[config.mk]
export PLATFORM = ihp-sg13g2
export DESIGN_NAME = id_hazard_scoreboard_flat
export DESIGN_NICKNAME = d
export VERILOG_FILES = /design/src/rtl/id_hazard_scoreboard_if.sv /design/src/rtl/id_hazard_scoreboard.sv /design/src/flat_wrapper.sv
export SDC_FILE = /design/constraint.sdc
export NUM_CORES = 1
export LEC_CHECK = 0
export ABC_CLOCK_PERIOD_IN_PS = 2130
export BUFFER_PORTS_ARGS = -buffer_cell sg13g2_buf_2
export CORE_MARGIN = 20
export CORE_UTILIZATION = 55
export CTS_CLUSTER_DIAMETER = 30
export DETAILED_ROUTE_END_ITERATION = 10
export PLACE_DENSITY = 0.75
export SLEW_MARGIN = 15
export SYNTH_ARGS = -nofsm -noshare
export SYNTH_HDL_FRONTEND = slang
export SYNTH_SLANG_ARGS = --single-unit
[constraint.sdc]
create_clock -name clk -period 2.13 [get_ports clk]
set_input_delay 0.426 -clock clk [delete_from_list [all_inputs] [get_ports clk]]
set_output_delay 0.426 -clock clk [all_outputs]
set_load 0.005 [all_outputs]
[src/rtl/id_hazard_scoreboard_if.sv]
// Decode-to-EX hazard unit bus: decoded instruction fields in, issue
// decision and registered EX control fields out.
interface id_hazard_scoreboard_if #(
  parameter int REG_ADDR_W  = 5,
  parameter int STALL_CNT_W = 16
);
  logic                   id_valid;
  logic [REG_ADDR_W-1:0]  id_rs;
  logic [REG_ADDR_W-1:0]  id_rt;
  logic                   id_uses_rs;
  logic                   id_uses_rt;
  logic [REG_ADDR_W-1:0]  id_rd;
  logic                   id_reg_write;
  logic                   id_mem_read;
  logic                   id_branch;
  logic                   flush;
  logic                   ex_ready;
  logic                   id_ready;
  logic                   stall;
  logic                   ex_valid;
  logic [REG_ADDR_W-1:0]  ex_rd;
  logic                   ex_reg_write;
  logic                   ex_mem_read;
  logic [STALL_CNT_W-1:0] stall_count;

  // Decode stage side: presents the instruction, observes the decision.
  modport master (
    output id_valid, id_rs, id_rt, id_uses_rs, id_uses_rt, id_rd,
           id_reg_write, id_mem_read, id_branch, flush, ex_ready,
    input  id_ready, stall, ex_valid, ex_rd, ex_reg_write, ex_mem_read,
           stall_count
  );

  // Hazard unit side.
  modport slave (
    input  id_valid, id_rs, id_rt, id_uses_rs, id_uses_rt, id_rd,
           id_reg_write, id_mem_read, id_branch, flush, ex_ready,
    output id_ready, stall, ex_valid, ex_rd, ex_reg_write, ex_mem_read,
           stall_count
  );
endinterface

[src/rtl/id_hazard_scoreboard.sv]
// Decode-stage hazard unit built on a per-register scoreboard of pending
// writes. Each register holds the number of cycles until its value can be
// forwarded; sources are compared against that count to decide
// issue / stall / bubble, and the issued control fields are registered for EX.
module id_hazard_scoreboard #(
  parameter int REG_ADDR_W  = 5,
  parameter int LOAD_LAT    = 1,
  parameter int STALL_CNT_W = 16
) (
  input  logic                  clk,
  input  logic                  rst_n,
  id_hazard_scoreboard_if.slave bus
);
  localparam int NREGS = 2 ** REG_ADDR_W;
  localparam int CNT_W = $clog2(LOAD_LAT + 2);

  localparam logic [CNT_W-1:0]       CNT_ZERO = {CNT_W{1'b0}};
  localparam logic [CNT_W-1:0]       CNT_ONE  = {{(CNT_W-1){1'b0}}, 1'b1};
  localparam logic [CNT_W-1:0]       LOAD_SET = CNT_W'(LOAD_LAT + 1);
  localparam logic [REG_ADDR_W-1:0]  REG_ZERO = {REG_ADDR_W{1'b0}};
  localparam logic [STALL_CNT_W-1:0] STALL_MAX = {STALL_CNT_W{1'b1}};

  logic [CNT_W-1:0]       sb_s [NREGS];
  logic [CNT_W-1:0]       rs_cnt_s;
  logic [CNT_W-1:0]       rt_cnt_s;
  logic                   rs_haz_s;
  logic                   rt_haz_s;
  logic                   hazard_s;
  logic                   stall_s;
  logic                   issue_s;
  logic                   set_s;
  logic [CNT_W-1:0]       set_val_s;

  logic                   ex_valid_r;
  logic [REG_ADDR_W-1:0]  ex_rd_r;
  logic                   ex_reg_write_r;
  logic                   ex_mem_read_r;
  logic [STALL_CNT_W-1:0] stall_count_r;

  // Source hazard detection against the pre-update scoreboard. A branch
  // consumes its sources in ID, so it needs the count fully drained; other
  // instructions can take the value through forwarding once it reaches 1.
  always_comb begin
    rs_cnt_s  = sb_s[bus.id_rs];
    rt_cnt_s  = sb_s[bus.id_rt];
    rs_haz_s  = 1'b0;
    rt_haz_s  = 1'b0;
    if (bus.id_branch) begin
      rs_haz_s = bus.id_uses_rs && (bus.id_rs != REG_ZERO) && (rs_cnt_s > CNT_ZERO);
      rt_haz_s = bus.id_uses_rt && (bus.id_rt != REG_ZERO) && (rt_cnt_s > CNT_ZERO);
    end else begin
      rs_haz_s = bus.id_uses_rs && (bus.id_rs != REG_ZERO) && (rs_cnt_s > CNT_ONE);
      rt_haz_s = bus.id_uses_rt && (bus.id_rt != REG_ZERO) && (rt_cnt_s > CNT_ONE);
    end
    hazard_s  = rs_haz_s || rt_haz_s;
    // Flush kills the instruction, so it can neither stall nor issue.
    stall_s   = bus.id_valid && !bus.flush && hazard_s;
    issue_s   = bus.id_valid && bus.ex_ready && !bus.flush && !hazard_s;
    set_s     = issue_s && bus.id_reg_write && (bus.id_rd != REG_ZERO);
    set_val_s = bus.id_mem_read ? LOAD_SET : CNT_ONE;
  end

  assign bus.stall        = stall_s;
  assign bus.id_ready     = bus.ex_ready && !stall_s;
  assign bus.ex_valid     = ex_valid_r;
  assign bus.ex_rd        = ex_rd_r;
  assign bus.ex_reg_write = ex_reg_write_r;
  assign bus.ex_mem_read  = ex_mem_read_r;
  assign bus.stall_count  = stall_count_r;

  // One pending-write counter per register; register 0 is hard-wired to zero.
  for (genvar gi = 0; gi < NREGS; gi++) begin : g_sb
    if (gi == 0) begin : g_zero
      assign sb_s[gi] = CNT_ZERO;
    end else begin : g_cnt
      logic [CNT_W-1:0] cnt_r;

      // Set on an issued write (overrides any pending value), else count down.
      always_ff @(posedge clk or negedge rst_n) begin
        if (!rst_n) begin
          cnt_r <= CNT_ZERO;
        end else if (bus.ex_ready) begin
          if (set_s && (bus.id_rd == REG_ADDR_W'(gi))) begin
            cnt_r <= set_val_s;
          end else if (cnt_r != CNT_ZERO) begin
            cnt_r <= cnt_r - CNT_ONE;
          end else begin
            cnt_r <= cnt_r;
          end
        end else begin
          cnt_r <= cnt_r;
        end
      end

      assign sb_s[gi] = cnt_r;
    end
  end

  // ID/EX control register: issued fields or a bubble; frozen while EX is busy.
  always_ff @(posedge clk or negedge rst_n) begin
    if (!rst_n) begin
      ex_valid_r     <= 1'b0;
      ex_rd_r        <= REG_ZERO;
      ex_reg_write_r <= 1'b0;
      ex_mem_read_r  <= 1'b0;
    end else if (bus.ex_ready) begin
      if (issue_s) begin
        ex_valid_r     <= 1'b1;
        ex_rd_r        <= bus.id_rd;
        ex_reg_write_r <= bus.id_reg_write;
        ex_mem_read_r  <= bus.id_mem_read;
      end else begin
        ex_valid_r     <= 1'b0;
        ex_rd_r        <= REG_ZERO;
        ex_reg_write_r <= 1'b0;
        ex_mem_read_r  <= 1'b0;
      end
    end else begin
      ex_valid_r     <= ex_valid_r;
      ex_rd_r        <= ex_rd_r;
      ex_reg_write_r <= ex_reg_write_r;
      ex_mem_read_r  <= ex_mem_read_r;
    end
  end

  // Saturating count of cycles spent stalled while the pipeline advances.
  always_ff @(posedge clk or negedge rst_n) begin
    if (!rst_n) begin
      stall_count_r <= {STALL_CNT_W{1'b0}};
    end else if (bus.ex_ready && stall_s && (stall_count_r != STALL_MAX)) begin
      stall_count_r <= stall_count_r + {{(STALL_CNT_W-1){1'b0}}, 1'b1};
    end else begin
      stall_count_r <= stall_count_r;
    end
  end
endmodule

[src/flat_wrapper.sv]
// flat-port wrapper written by rule: the top's interface ports become plain ports
module id_hazard_scoreboard_flat 
#(
  parameter int REG_ADDR_W  = 5,
  parameter int LOAD_LAT    = 1,
  parameter int STALL_CNT_W = 16
)
  (clk, rst_n, bus_id_valid, bus_id_rs, bus_id_rt, bus_id_uses_rs, bus_id_uses_rt, bus_id_rd, bus_id_reg_write, bus_id_mem_read, bus_id_branch, bus_flush, bus_ex_ready, bus_id_ready, bus_stall, bus_ex_valid, bus_ex_rd, bus_ex_reg_write, bus_ex_mem_read, bus_stall_count);
  id_hazard_scoreboard_if #(.REG_ADDR_W(REG_ADDR_W), .STALL_CNT_W(STALL_CNT_W)) bus_i ();
  input  logic clk;
  input  logic rst_n;
  input wire logic [$bits(bus_i.id_valid)-1:0] bus_id_valid;
  input wire logic [$bits(bus_i.id_rs)-1:0] bus_id_rs;
  input wire logic [$bits(bus_i.id_rt)-1:0] bus_id_rt;
  input wire logic [$bits(bus_i.id_uses_rs)-1:0] bus_id_uses_rs;
  input wire logic [$bits(bus_i.id_uses_rt)-1:0] bus_id_uses_rt;
  input wire logic [$bits(bus_i.id_rd)-1:0] bus_id_rd;
  input wire logic [$bits(bus_i.id_reg_write)-1:0] bus_id_reg_write;
  input wire logic [$bits(bus_i.id_mem_read)-1:0] bus_id_mem_read;
  input wire logic [$bits(bus_i.id_branch)-1:0] bus_id_branch;
  input wire logic [$bits(bus_i.flush)-1:0] bus_flush;
  input wire logic [$bits(bus_i.ex_ready)-1:0] bus_ex_ready;
  output wire logic [$bits(bus_i.id_ready)-1:0] bus_id_ready;
  output wire logic [$bits(bus_i.stall)-1:0] bus_stall;
  output wire logic [$bits(bus_i.ex_valid)-1:0] bus_ex_valid;
  output wire logic [$bits(bus_i.ex_rd)-1:0] bus_ex_rd;
  output wire logic [$bits(bus_i.ex_reg_write)-1:0] bus_ex_reg_write;
  output wire logic [$bits(bus_i.ex_mem_read)-1:0] bus_ex_mem_read;
  output wire logic [$bits(bus_i.stall_count)-1:0] bus_stall_count;
  assign bus_i.id_valid = bus_id_valid;
  assign bus_i.id_rs = bus_id_rs;
  assign bus_i.id_rt = bus_id_rt;
  assign bus_i.id_uses_rs = bus_id_uses_rs;
  assign bus_i.id_uses_rt = bus_id_uses_rt;
  assign bus_i.id_rd = bus_id_rd;
  assign bus_i.id_reg_write = bus_id_reg_write;
  assign bus_i.id_mem_read = bus_id_mem_read;
  assign bus_i.id_branch = bus_id_branch;
  assign bus_i.flush = bus_flush;
  assign bus_i.ex_ready = bus_ex_ready;
  assign bus_id_ready = bus_i.id_ready;
  assign bus_stall = bus_i.stall;
  assign bus_ex_valid = bus_i.ex_valid;
  assign bus_ex_rd = bus_i.ex_rd;
  assign bus_ex_reg_write = bus_i.ex_reg_write;
  assign bus_ex_mem_read = bus_i.ex_mem_read;
  assign bus_stall_count = bus_i.stall_count;
  id_hazard_scoreboard #(.REG_ADDR_W(REG_ADDR_W), .LOAD_LAT(LOAD_LAT), .STALL_CNT_W(STALL_CNT_W)) u_core (.clk(clk), .rst_n(rst_n), .bus(bus_i));
endmodule
==> After elaboration in Yosys (flattened, before gate mapping) <==
Index checks and enable logic that the tools add are counted.
{ "word_totals": {"register_bits": 86, "inputBits": 25, "output_inout_bits": 26, "elab_cells": 330} }
{ "classes": {"n_addsub": 32, "magnitude_cmp": 6, "n_eq_ne": 32, "muxes": 75, "n_bitwise": 2, "n_reduce_logical": 147} }
{ "ops": {"columns": ["cell", "count"], "rows": [
  ["$mux W2", 67],
  ["$reduce_bool A2 Y1", 62],
  ["$eq A5 B5 Y1 const B", 16],
  ["$reduce_and A2 Y1", 31],
  ["$sub A2 B1 Y2 const B", 31],
  ["$logic_and A1 B1 Y1", 47],
  ["$eq A5 B4 Y1 const B", 8],
  ["$bmux W2 S5", 2],
  ["$eq A5 B3 Y1 const B", 4],
  ["$add A16 B1 Y16 const B", 1],
  ["$ne A16 B16 Y1 const B", 1],
  ["$reduce_bool A5 Y1", 3],
  ["$ge A6 B6 Y1 const B", 2],
  ["$not A5 Y6", 2],
  ["$eq A5 B2 Y1 const B", 2],
  ["$gt A2 B1 Y1 const B", 4],
  ["$eq A5 B1 Y1 const B", 1],
  ["$mux W1", 5],
  ["$mux W5", 1],
  ["$logic_not A1 Y1", 3],
  ["$logic_or A1 B1 Y1", 1]
]} }

==> Logic depth before layout (Yosys ltp) <==
Gate-level depths: netlist of the first run.
{ "depth": {"word_depth": 15, "ltp_mapped": 14} }

==> Worst setup path before layout of the first run <==
Ideal clock, no wire load.
{ "synth_timing": {"path_kind": "input to output", "from": "in bus_id_rt[0]", "to": "out bus_id_ready", "arrival_time_ns": 1.616, "slack_ns": 0.088, "stages": 11, "path_buffers": 3, "path_cell_list": "buf_16 -> mux4_1 -> or2_1 -> nand4_1 -> and4_1 -> a221oi_1 -> or2_1 -> buf_1 -> buf_2 -> and2_1 -> nor2_1"} }
{ "synth_between": {"elab_chain_len": 11, "elab_cells_between_ends": 15, "classes_between": "order compare (2); mux (4); bitwise (1); reduce/logical (8)"} }
{ "synth_rtl": {"columns": ["item", "line", "source"], "rows": [
  ["start: declaration", "flat_wrapper.sv:14", "input wire logic [$bits(bus_i.id_rt)-1:0] bus_id_rt;"],
  ["$not A5 Y6 (implied by the code)", "id_hazard_scoreboard.sv:45", "rt_cnt_s = sb_s[bus.id_rt];"],
  ["$bmux W2 S5", "id_hazard_scoreboard.sv:45", null],
  ["$mux W2 (implied by the code) (2 in a row)", "id_hazard_scoreboard.sv:45", null],
  ["$gt A2 B1 Y1 (on tied branches)", "id_hazard_scoreboard.sv:53, id_hazard_scoreboard.sv:50", null],
  ["$logic_and A1 B1 Y1 (on tied branches)", "id_hazard_scoreboard.sv:53, id_hazard_scoreboard.sv:50", null],
  ["$mux W1 *", "id_hazard_scoreboard.sv:48", "if (bus.id_branch) begin"],
  ["$logic_or A1 B1 Y1 *", "id_hazard_scoreboard.sv:55", "hazard_s = rs_haz_s || rt_haz_s;"],
  ["$logic_and A1 B1 Y1 *", "id_hazard_scoreboard.sv:57", "stall_s = bus.id_valid && !bus.flush && hazard_s;"],
  ["via bus_stall", "flat_wrapper.sv:24", "output wire logic [$bits(bus_i.stall)-1:0] bus_stall;"],
  ["$logic_not A1 Y1 *", "id_hazard_scoreboard.sv:64", "assign bus.id_ready = bus.ex_ready && !stall_s;"],
  ["$logic_and A1 B1 Y1 *", "id_hazard_scoreboard.sv:64", null],
  ["end: declaration", "flat_wrapper.sv:23", "output wire logic [$bits(bus_i.id_ready)-1:0] bus_id_ready;"]
]} }
Mark *: on every way through the listed nets, which the timed path passes. The rest lies on a longest branch. The select of a mux whose other input is x is not followed.

==> Worst setup path in the final report of the first run <==
{ "layout_timing": {"from": "in bus_id_rs[1]", "to": "out bus_stall"} }
{ "layout_between": {"elab_chain_len": 9, "elab_cells_between_ends": 13, "classes_between": "order compare (2); mux (4); bitwise (1); reduce/logical (6)"} }
{ "layout_rtl": {"columns": ["item", "line", "source"], "rows": [
  ["start: declaration", "flat_wrapper.sv:13", "input wire logic [$bits(bus_i.id_rs)-1:0] bus_id_rs;"],
  ["$not A5 Y6 (implied by the code)", "id_hazard_scoreboard.sv:44", "rs_cnt_s = sb_s[bus.id_rs];"],
  ["$bmux W2 S5", "id_hazard_scoreboard.sv:44", null],
  ["$mux W2 (implied by the code) (2 in a row)", "id_hazard_scoreboard.sv:44", null],
  ["$gt A2 B1 Y1 (on tied branches)", "id_hazard_scoreboard.sv:52, id_hazard_scoreboard.sv:49", null],
  ["$logic_and A1 B1 Y1 (on tied branches)", "id_hazard_scoreboard.sv:52, id_hazard_scoreboard.sv:49", null],
  ["$mux W1 *", "id_hazard_scoreboard.sv:48", null],
  ["$logic_or A1 B1 Y1 *", "id_hazard_scoreboard.sv:55", null],
  ["$logic_and A1 B1 Y1 *", "id_hazard_scoreboard.sv:57", null],
  ["end: declaration", "flat_wrapper.sv:24", null]
]} }
Every way passes the cells marked *; elsewhere a longest branch is shown, timed or not. The select of a mux whose other input is x is not followed.

==> metrics.cfg, run 1 <==
[layout]
postLayoutCellArea_um2=12800
final_cell_mix=buf_1 (93), dfrbpq_1 (77), nand3_1 (76)
final_layout_size_suffix_gt1_share_pct=14.8
nets=864
fin_cells=847
mostFrequentLayoutCell=buf_1
n_antenna_cell=0
syn2layout_area_growth_pct=14.5
finalCoreUtilization_pct=64.5

[critical_path]
crit_type=primary input to output port
r2r_end=u_core.g_sb[20].g_cnt.cnt_r[0]$_DFFE_PN0P_
end_kind=output port
r2r_start=u_core.g_sb[26].g_cnt.cnt_r[0]$_DFFE_PN0P_
path_max_fanout=4
rrSetupSlack_ns=0.18
crit_start=bus_id_rs[1]
ff2ff_path_depth=13
crit_arrival_ns=1.72
crit_required_ns=1.70
start_kind=primary input

[logic_synthesis]
ys_warn_count=1
synth_area_per_cell_um2=15.9
ys_types=36
ys_seq_area_share_pct=37.6
synth_ff_type=dfrbpq_1
synth_area_um2=11200
syn_inst=704
synth_fp_nets=729
ys_ff_latch=86

[die]
die_w_um=183
initial_core_util_pct=56.3
core_area_um2=19900
die-area_um2=33400
tap_cells=0
fp.dieH_um=183
io_pins=51
row_count=37

[route]
wl_metal3_um=10500
num_vias=5793
metal4_wirelength_um=1390
wl_um=23600
avgViaCountPerCell=6.84
ant_nets=0
drt_pass1_iterations=6
drc=0
avgRoutedWirePerCell_um=27.9
drt-metal2-wl_um=11700
drt_iter0_markers=386

[place]
dpl.hpwl_um=18200
dpl.cell_count=807
pre_cts_ws_ns=-0.207
numPortBuffers=50
placed_area_um2=11800
place.gp.congestion=0.523

[clocking]
clk_pin_slew_ns=0.03
cts_tree=done
clock_sinks=86
clockRootBuffer=buf_8
clk_latency_ns=0.30
clk_path_buf_depth=2
cts_buffers=17
htreeDepth=4

[timing]
finalSetupTns_ns=-0.0137
fin_ws_ns=-0.0137
clock_skew_ns=0.0127
setup_viol=1
whs_ns=0.292
final-hold-violation-count=0
slew_viol_final=0
rsz0062_at_grt=yes
fmax_mhz=466
period_share_pct=101
maxSlewHeadroom_pct=79.7
tightestPinTransition_ns=0.509
drv_fanout=1
min_period_ns=2.14

[hold_path]
hold_depth=1
hp-start=u_core.bus.stall_count[5]$_DFFE_PN0P_
hold_class=flop to flop
hold_end=u_core.bus.stall_count[5]$_DFFE_PN0P_

[global_route]
grt-ovfl-total=0
grt_pass1_wl_um=37100
grt_usage_pct=9.50
antenna_found_initial=0
grt_pass1_vias=5656
grt_start_max_net_pins=17

[run]
max_cap_violations=0

[power]
ir_drop_v=0.0151
p_leak_nw=527
p_total_mw=4.37
p_per_area_nw_per_um2=341

[outcome]
outcome=finished with violations
violations=max-fanout violations, negative setup slack

[sequential cells by signal, indices dropped and copies added, names as in the netlist]
register                 cells
u_core.bus.ex_valid          1
u_core.bus.ex_mem_read       1
u_core.bus.stall_count      16
u_core.bus.ex_reg_write      1
u_core.bus.ex_rd             5
u_core.g_sb.g_cnt.cnt_r     62
[per-layer routing]
layer	GRT usage (%)	share of wire (%)	up-vias
Metal1	-	-	2843
Metal2	23.5	49	2673
Metal3	15.1	45	273
Metal4	0.405	5.9	4
Metal5	0	0.080	-
[synthesized netlist by cell type, types with 7 or more instances]
master	instances	area [um^2]
mux2_1	26	472
buf_8	10	236
buf_1	31	225
or3_1	19	241
nor3_1	33	299
mux4_1	24	914
nor3_2	7	114
and2_1	41	372
nor2b_1	18	163
nand3_1	76	689
a21o_1	12	152
inv_1	53	288
xnor2_1	7	102
o21ai_1	70	635
xor2_1	7	102
nor2_1	13	94.3
nand2_1	74	537
nand4_1	34	370
buf_4	11	160
dfrbpq_1	86	4210
nand2b_1	8	72.6
[cells by family (layout without fill, tap and decap cells)]
family / Yosys count / after routing / share of synthesized area (%)
AND/OR/NAND/NOR: 342 / 342 / 28.7
buffers and inverters: 115 / 258 / 10.9
AO/OA/AOI/OAI: 97 / 97 / 8.59
flip-flops: 86 / 86 / 37.6
multiplexers: 50 / 50 / 12.4
XOR/XNOR: 14 / 14 / 1.82
[area by class of cell]
cell class,instances,area [um^2]
inverters,53,288
repair buffers,178,1730
fillers,979,7060
flip-flops and latches,86,4230
multi-input cells,503,5760
clock inverters,10,54.4
clock buffers,17,749
[worst max-delay path, stage by stage]
cell and delay (ns):
buf_16 0.06, mux4_1 0.22, mux2_1 0.12, a221oi_1 0.19
mux2_1 0.15, a221oi_1 0.08, buf_2 0.11, or2_1 0.12
and2_1 0.09, buf_1 0.07, buf_2 0.08
[report_power, final]
part | switching (mW) | total [mW] | internal, mW
logic | 0.226 | 0.432 | 0.205
clock network | 0.524 | 1.66 | 1.14
registers | 0.0338 | 2.28 | 2.25
[worst max-delay path by stage]
stage,slack (ns),endpoint
6_report,-0.01,bus_stall
5_1_grt,-0.08,bus_stall
4_1_cts,0.005,bus_id_ready
3_5_place_dp,-0.21,u_core.bus.stall_count[4]$_DFFE_PN0P_
3_3_place_gp,-0.12,u_core.g_sb[1].g_cnt.cnt_r[0]$_DFFE_PN0P_
2_1_floorplan,0.09,bus_id_ready
[repair_timing]
| action | CTS | global route |
|---|---|---|
| endpoints found under the setup margin | 2 | 2 |
| hold buffers | 0 | 0 |
| endpoints found under the hold margin | 0 | 0 |
| setup buffers | 4 | 9 |
| pin swaps | 3 | 2 |
| resized for setup | 11 | 7 |
Note: power is estimated with default switching activity, not from simulation.
==> inputs of run 2 (changes only) <==
--- a/config.mk
+++ b/config.mk
@@ -8,10 +8,9 @@
 export ABC_CLOCK_PERIOD_IN_PS = 2130
 export BUFFER_PORTS_ARGS = -buffer_cell sg13g2_buf_2
 export CORE_MARGIN = 20
-export CORE_UTILIZATION = 55
+export CORE_UTILIZATION = 46
 export CTS_CLUSTER_DIAMETER = 30
 export DETAILED_ROUTE_END_ITERATION = 10
-export PLACE_DENSITY = 0.75
 export SLEW_MARGIN = 15
 export SYNTH_ARGS = -nofsm -noshare
 export SYNTH_HDL_FRONTEND = slang
==> run 2 against run 1 <==
The flow still finishes with violations (max-fanout violations, negative setup slack). Register-to-register slack lost 0.03 ns. Die area up 15%. Total power increased by 0.51%. Largest power group unchanged. Highest routed layer unchanged. Critical endpoint unchanged. Clock skew down 0.0085 ns.
==> metrics.cfg, run 2 (synthesis results as in run 1) <==
[outcome]
outcome=finished with violations
violations=max-fanout violations, negative setup slack

[clocking]
clk_latency_ns=0.30
clk_path_buf_depth=2
clk_pin_slew_ns=0.03
htreeDepth=4
clockRootBuffer=buf_8
cts-hold-fix-buffers=0
cts_buffers=17
cts_tree=done
clock_sinks=86

[critical_path]
rrSetupSlack_ns=0.15
crit_required_ns=1.70
crit_type=primary input to output port
path_max_fanout=6
crit_arrival_ns=1.72
end_kind=output port
start_kind=primary input

[route]
avgRoutedWirePerCell_um=29.1
drt_iter0_markers=372
num_vias=5563
avgViaCountPerCell=6.73
drt_pass1_iterations=4
ant_nets=0
drc=0
wl_um=24100

[die]
fp.dieH_um=196
initial_core_util_pct=47.6
die_w_um=196
die-area_um2=38400
core_area_um2=23500
io_pins=51
tap_cells=0
row_count=40

[global_route]
grt_start_max_net_pins=17
grt_pass1_wl_um=37400
antenna_found_initial=0
grt_usage_pct=8.40
grt-ovfl-total=0
grt_pass1_vias=5522

[timing]
slew_viol_final=0
clock_skew_ns=0.00421
drv_fanout=1
period_share_pct=101
fmax_mhz=467
rsz0062_at_grt=yes
final-hold-violation-count=0
tightestPinTransition_ns=0.354
whs_ns=0.300
min_period_ns=2.14
setup_viol=1
fin_ws_ns=-0.0125
maxSlewHeadroom_pct=85.9

[layout]
final_layout_size_suffix_gt1_share_pct=16.0
mostFrequentLayoutCell=nand3_1
largest-register=u_core.g_sb.g_cnt.cnt_r
final_cell_mix=nand3_1 (76), dfrbpq_1 (75), nand2_1 (74)
syn2layout_area_growth_pct=13.9
fill_cells=1302
largest_reg_flops=62
nets=844
fin_cells=827
n_antenna_cell=0

[power]
p_leak_nw=753
p_per_area_nw_per_um2=345
ir_drop_v=0.00871

[hold_path]
hold_class=flop to flop

[run]
max_cap_violations=0

[place]
place.gp.congestion=0.533
numPortBuffers=50
dpl.hpwl_um=18600
dpl.cell_count=795

==> run 2: changes by cell type in the layout (fill, tap and decap cells not counted), sizes merged <==
cell  delta
buf     -20
==> run 2: critical path, cell delays in order <==
cell and delay [ns]:
buf_16 0.06, buf_16 0.08, buf_16 0.07, mux4_1 0.19, a21oi_1 0.07, a21o_1 0.13, a221oi_1 0.25, or2_1 0.18
and2_1 0.12, buf_1 0.07, buf_2 0.07
==> run 2: layout make-up <==
type                    instances  area (um^2)  share of cell area, %
multi-input cells             503         5780                   45.3
repair buffers                158         1640                   12.9
clock buffers                  17          749                   5.88
flip-flops and latches         86         4230                   33.2
clock inverters                10         54.4                  0.427
inverters                      53          288                   2.26
==> run 2: power by group <==
part / switching (mW) / internal (mW)
clock: 0.540 / 1.14
combinational: 0.230 / 0.204
sequential: 0.0360 / 2.25
==> run 2: stage by stage <==
stage	TNS [ns]	util (%)	area, um^2	setup slack, ns	power [mW]
after global routing	-0.135	54.2	12700	-0.0740	4.53
after detailed placement	-3.85	50.0	11800	-0.142	2.72
after global placement	-0.515	50.0	11800	-0.0654	2.71
final	-0.0125	54.2	12700	-0.0125	4.40
after CTS	0	53.6	12600	0.00651	4.42
after floorplan	0	-	11200	0.0884	2.57
==> run 2: routing by layer <==
| layer | track usage, % | vias up | routed length [um] |
|---|---|---|---|
| Metal1 | - | 2795 | - |
| Metal2 | 20.2 | 2566 | 11900 |
| Metal3 | 13.9 | 195 | 11000 |
| Metal4 | 0.184 | 7 | 1080 |
| Metal5 | 0 | - | 74 |
==> run 2: path summary, 6_finish.rpt <==
kind,from,to,depth (start not counted)
worst max-delay path,bus_id_rt[0],bus_stall,11
worst max register to register,u_core.g_sb[29].g_cnt.cnt_r[1]$_DFFE_PN0P_,u_core.bus.stall_count[9]$_DFFE_PN0P_,13
worst min-delay path,u_core.bus.stall_count[10]$_DFFE_PN0P_,u_core.bus.stall_count[10]$_DFFE_PN0P_,1
min in group asynchronous,rst_n,u_core.bus.stall_count[9]$_DFFE_PN0P_,1
max in group asynchronous,rst_n,u_core.g_sb[19].g_cnt.cnt_r[0]$_DFFE_PN0P_,3
worst min register to register,u_core.bus.stall_count[10]$_DFFE_PN0P_,u_core.bus.stall_count[10]$_DFFE_PN0P_,1
==> run 2: what timing repair did <==
item | CTS | global route
setup endpoints to repair | 1 | 51
pin swaps | 4 | 11
setup buffers | 5 | 2
resized for setup | 5 | 23
==> inputs of run 3 (changes only) <==
--- a/config.mk
+++ b/config.mk
@@ -11,6 +11,7 @@
 export CORE_UTILIZATION = 46
 export CTS_CLUSTER_DIAMETER = 30
 export DETAILED_ROUTE_END_ITERATION = 10
+export RECOVER_POWER = 100
 export SLEW_MARGIN = 15
 export SYNTH_ARGS = -nofsm -noshare
 export SYNTH_HDL_FRONTEND = slang
==> run 3 against run 2 <==
Critical endpoint unchanged. The flow still finishes with violations (max-fanout violations, negative setup slack). Clock power is essentially flat. Register-to-register slack is essentially flat. Total power shrank 0.31%. Critical path type unchanged. Non-clock buffer count is the same. Flip-flop and latch count unchanged. Via count grew 0.50%. Final cell count stayed put. First-iteration DRC count is 0.81% higher. Combinational power shrank 4%.
==> metrics.cfg, run 3 (synthesis results as in run 1) <==
[outcome]
outcome=finished with violations
violations=max-fanout violations, negative setup slack

[clocking]
clockRootBuffer=buf_8
htreeDepth=4
clk_path_buf_depth=2
clk_latency_ns=0.30
cts-hold-fix-buffers=0
clk_pin_slew_ns=0.03
cts_buffers=17
cts_tree=done
clock_sinks=86

[layout]
nets=844
final_cell_mix=buf_1 (102), nand3_1 (76), dfrbpq_1 (75)
n_antenna_cell=0
postLayoutCellArea_um2=12700
mostFrequentLayoutCell=buf_1
syn2layout_area_growth_pct=13.2
final_layout_size_suffix_gt1_share_pct=12.1
finalCoreUtilization_pct=53.9
fill_cells=1319
largest-register=u_core.g_sb.g_cnt.cnt_r
largest_reg_flops=62

[critical_path]
path_max_fanout=6
end_kind=output port
crit_type=primary input to output port
worstPathBufferInverterCount=5
cp_slowest_stage_delay_ns=0.24
start_kind=primary input
crit_arrival_ns=1.72
crit_required_ns=1.70
crit_top_cell=buf_16
critical_path.slowest_cell=a221oi_1
crit_family=compound AO/OA/AOI/OAI gates
crit_chain=buf_16 > buf_16 > buf_16 > mux4_1 > a21oi_1 > a21o_1 > a221oi_1 > or2_1 > and2_1 > buf_1 > buf_2

[route]
num_vias=5591
wl_um=24200
avgRoutedWirePerCell_um=29.2
ant_nets=0
drc=0
avgViaCountPerCell=6.76
drt_iter0_markers=375
drt_pass1_iterations=4

[global_route]
antenna_found_initial=0
grt_pass1_vias=5522
grt_pass1_wl_um=37400
grt_start_max_net_pins=17
grt-ovfl-total=0
grt_usage_pct=8.40

[timing]
final-hold-violation-count=0
fin_ws_ns=-0.0124
rsz0062_at_grt=yes
min_period_ns=2.14
drv_fanout=1
fmax_mhz=467
tightestPinTransition_ns=0.358
period_share_pct=101
clock_skew_ns=0.00500
slew_viol_final=0
setup_viol=1
maxSlewHeadroom_pct=85.7

[die]
die-area_um2=38400
core_area_um2=23500
io_pins=51
row_count=40
tap_cells=0
fp.dieH_um=196
initial_core_util_pct=47.6
die_w_um=196

[power]
p_leak_nw=753
ir_drop_v=0.00854
p_per_area_nw_per_um2=346

[place]
placed_area_um2=11800
place.gp.congestion=0.533
numPortBuffers=50
dpl.hpwl_um=18600

[hold_path]
hold_class=flop to flop

[run]
max_cap_violations=0

## run 3: layer usage
layer   vias to the layer above  GRT usage [%]  wire (um)
Metal1                     2793              -          -
Metal2                     2612           20.2      12100
Metal3                      180           13.9      11100
Metal4                        6          0.184        938
Metal5                        -              0         55
## run 3: path summary, 6_finish.rpt
| kind | startpoint | end | slack, ns | cells after the start |
|---|---|---|---|---|
| worst max-delay path | bus_id_rt[0] | bus_stall | -0.01 | 11 |
| worst min-delay path | u_core.bus.stall_count[13]$_DFFE_PN0P_ | u_core.bus.stall_count[13]$_DFFE_PN0P_ | 0.30 | 1 |
| worst max register to register | u_core.g_sb[27].g_cnt.cnt_r[0]$_DFFE_PN0P_ | u_core.g_sb[16].g_cnt.cnt_r[1]$_DFFE_PN0P_ | 0.16 | 12 |
| worst min register to register | u_core.bus.stall_count[13]$_DFFE_PN0P_ | u_core.bus.stall_count[13]$_DFFE_PN0P_ | 0.30 | 1 |
| max in group asynchronous | rst_n | u_core.g_sb[20].g_cnt.cnt_r[0]$_DFFE_PN0P_ | 1.04 | 3 |
| min in group asynchronous | rst_n | u_core.bus.stall_count[9]$_DFFE_PN0P_ | 0.54 | 1 |
## run 3: layout make-up
| cell class | instances | area, um^2 | area share, % |
|---|---|---|---|
| Clock buffer | 17 | 749 | 5.92 |
| Clock inverter | 10 | 54.4 | 0.430 |
| Inverter | 53 | 288 | 2.28 |
| Multi-Input combinational cell | 503 | 5780 | 45.6 |
| Sequential cell | 86 | 4230 | 33.4 |
| Timing Repair Buffer | 158 | 1570 | 12.4 |
## run 3: worst reg2reg max path, delay by kind of cell (launching register included)
family / cells / stage delay (ns)
buffers and inverters: 4 / 0.58
muxes: 3 / 0.44
AOI/OAI and AO/OA: 3 / 0.37
and+or+nand+nor: 2 / 0.25
DFF: 1 / 0.21
## run 3: where the power goes
group	switching (mW)	internal [mW]
clock	0.545	1.14
sequential	0.0345	2.25
combinational	0.229	0.188
## run 3: timing repair
action                                 in CTS  in global routing
cloned                                      0                  0
setup endpoints to repair                   1                 51
pin swaps                                   4                 11
endpoints found under the hold margin       0                  0
setup buffers                               5                  2
gates resized for setup                     5                 23
## run 3: per-stage QoR
step	cells	hold slack, ns	total power [mW]	TNS [ns]	setup WS [ns]
final	827	0.297	4.38	-0.0124	-0.0124
after global routing	827	0.296	4.51	-0.140	-0.0740
after CTS	827	0.304	4.42	0	0.00651
after detailed placement	795	0.295	2.72	-3.85	-0.142
after global placement	795	0.280	2.71	-0.515	-0.0654
after floorplan	704	0.274	2.57	0	0.0884
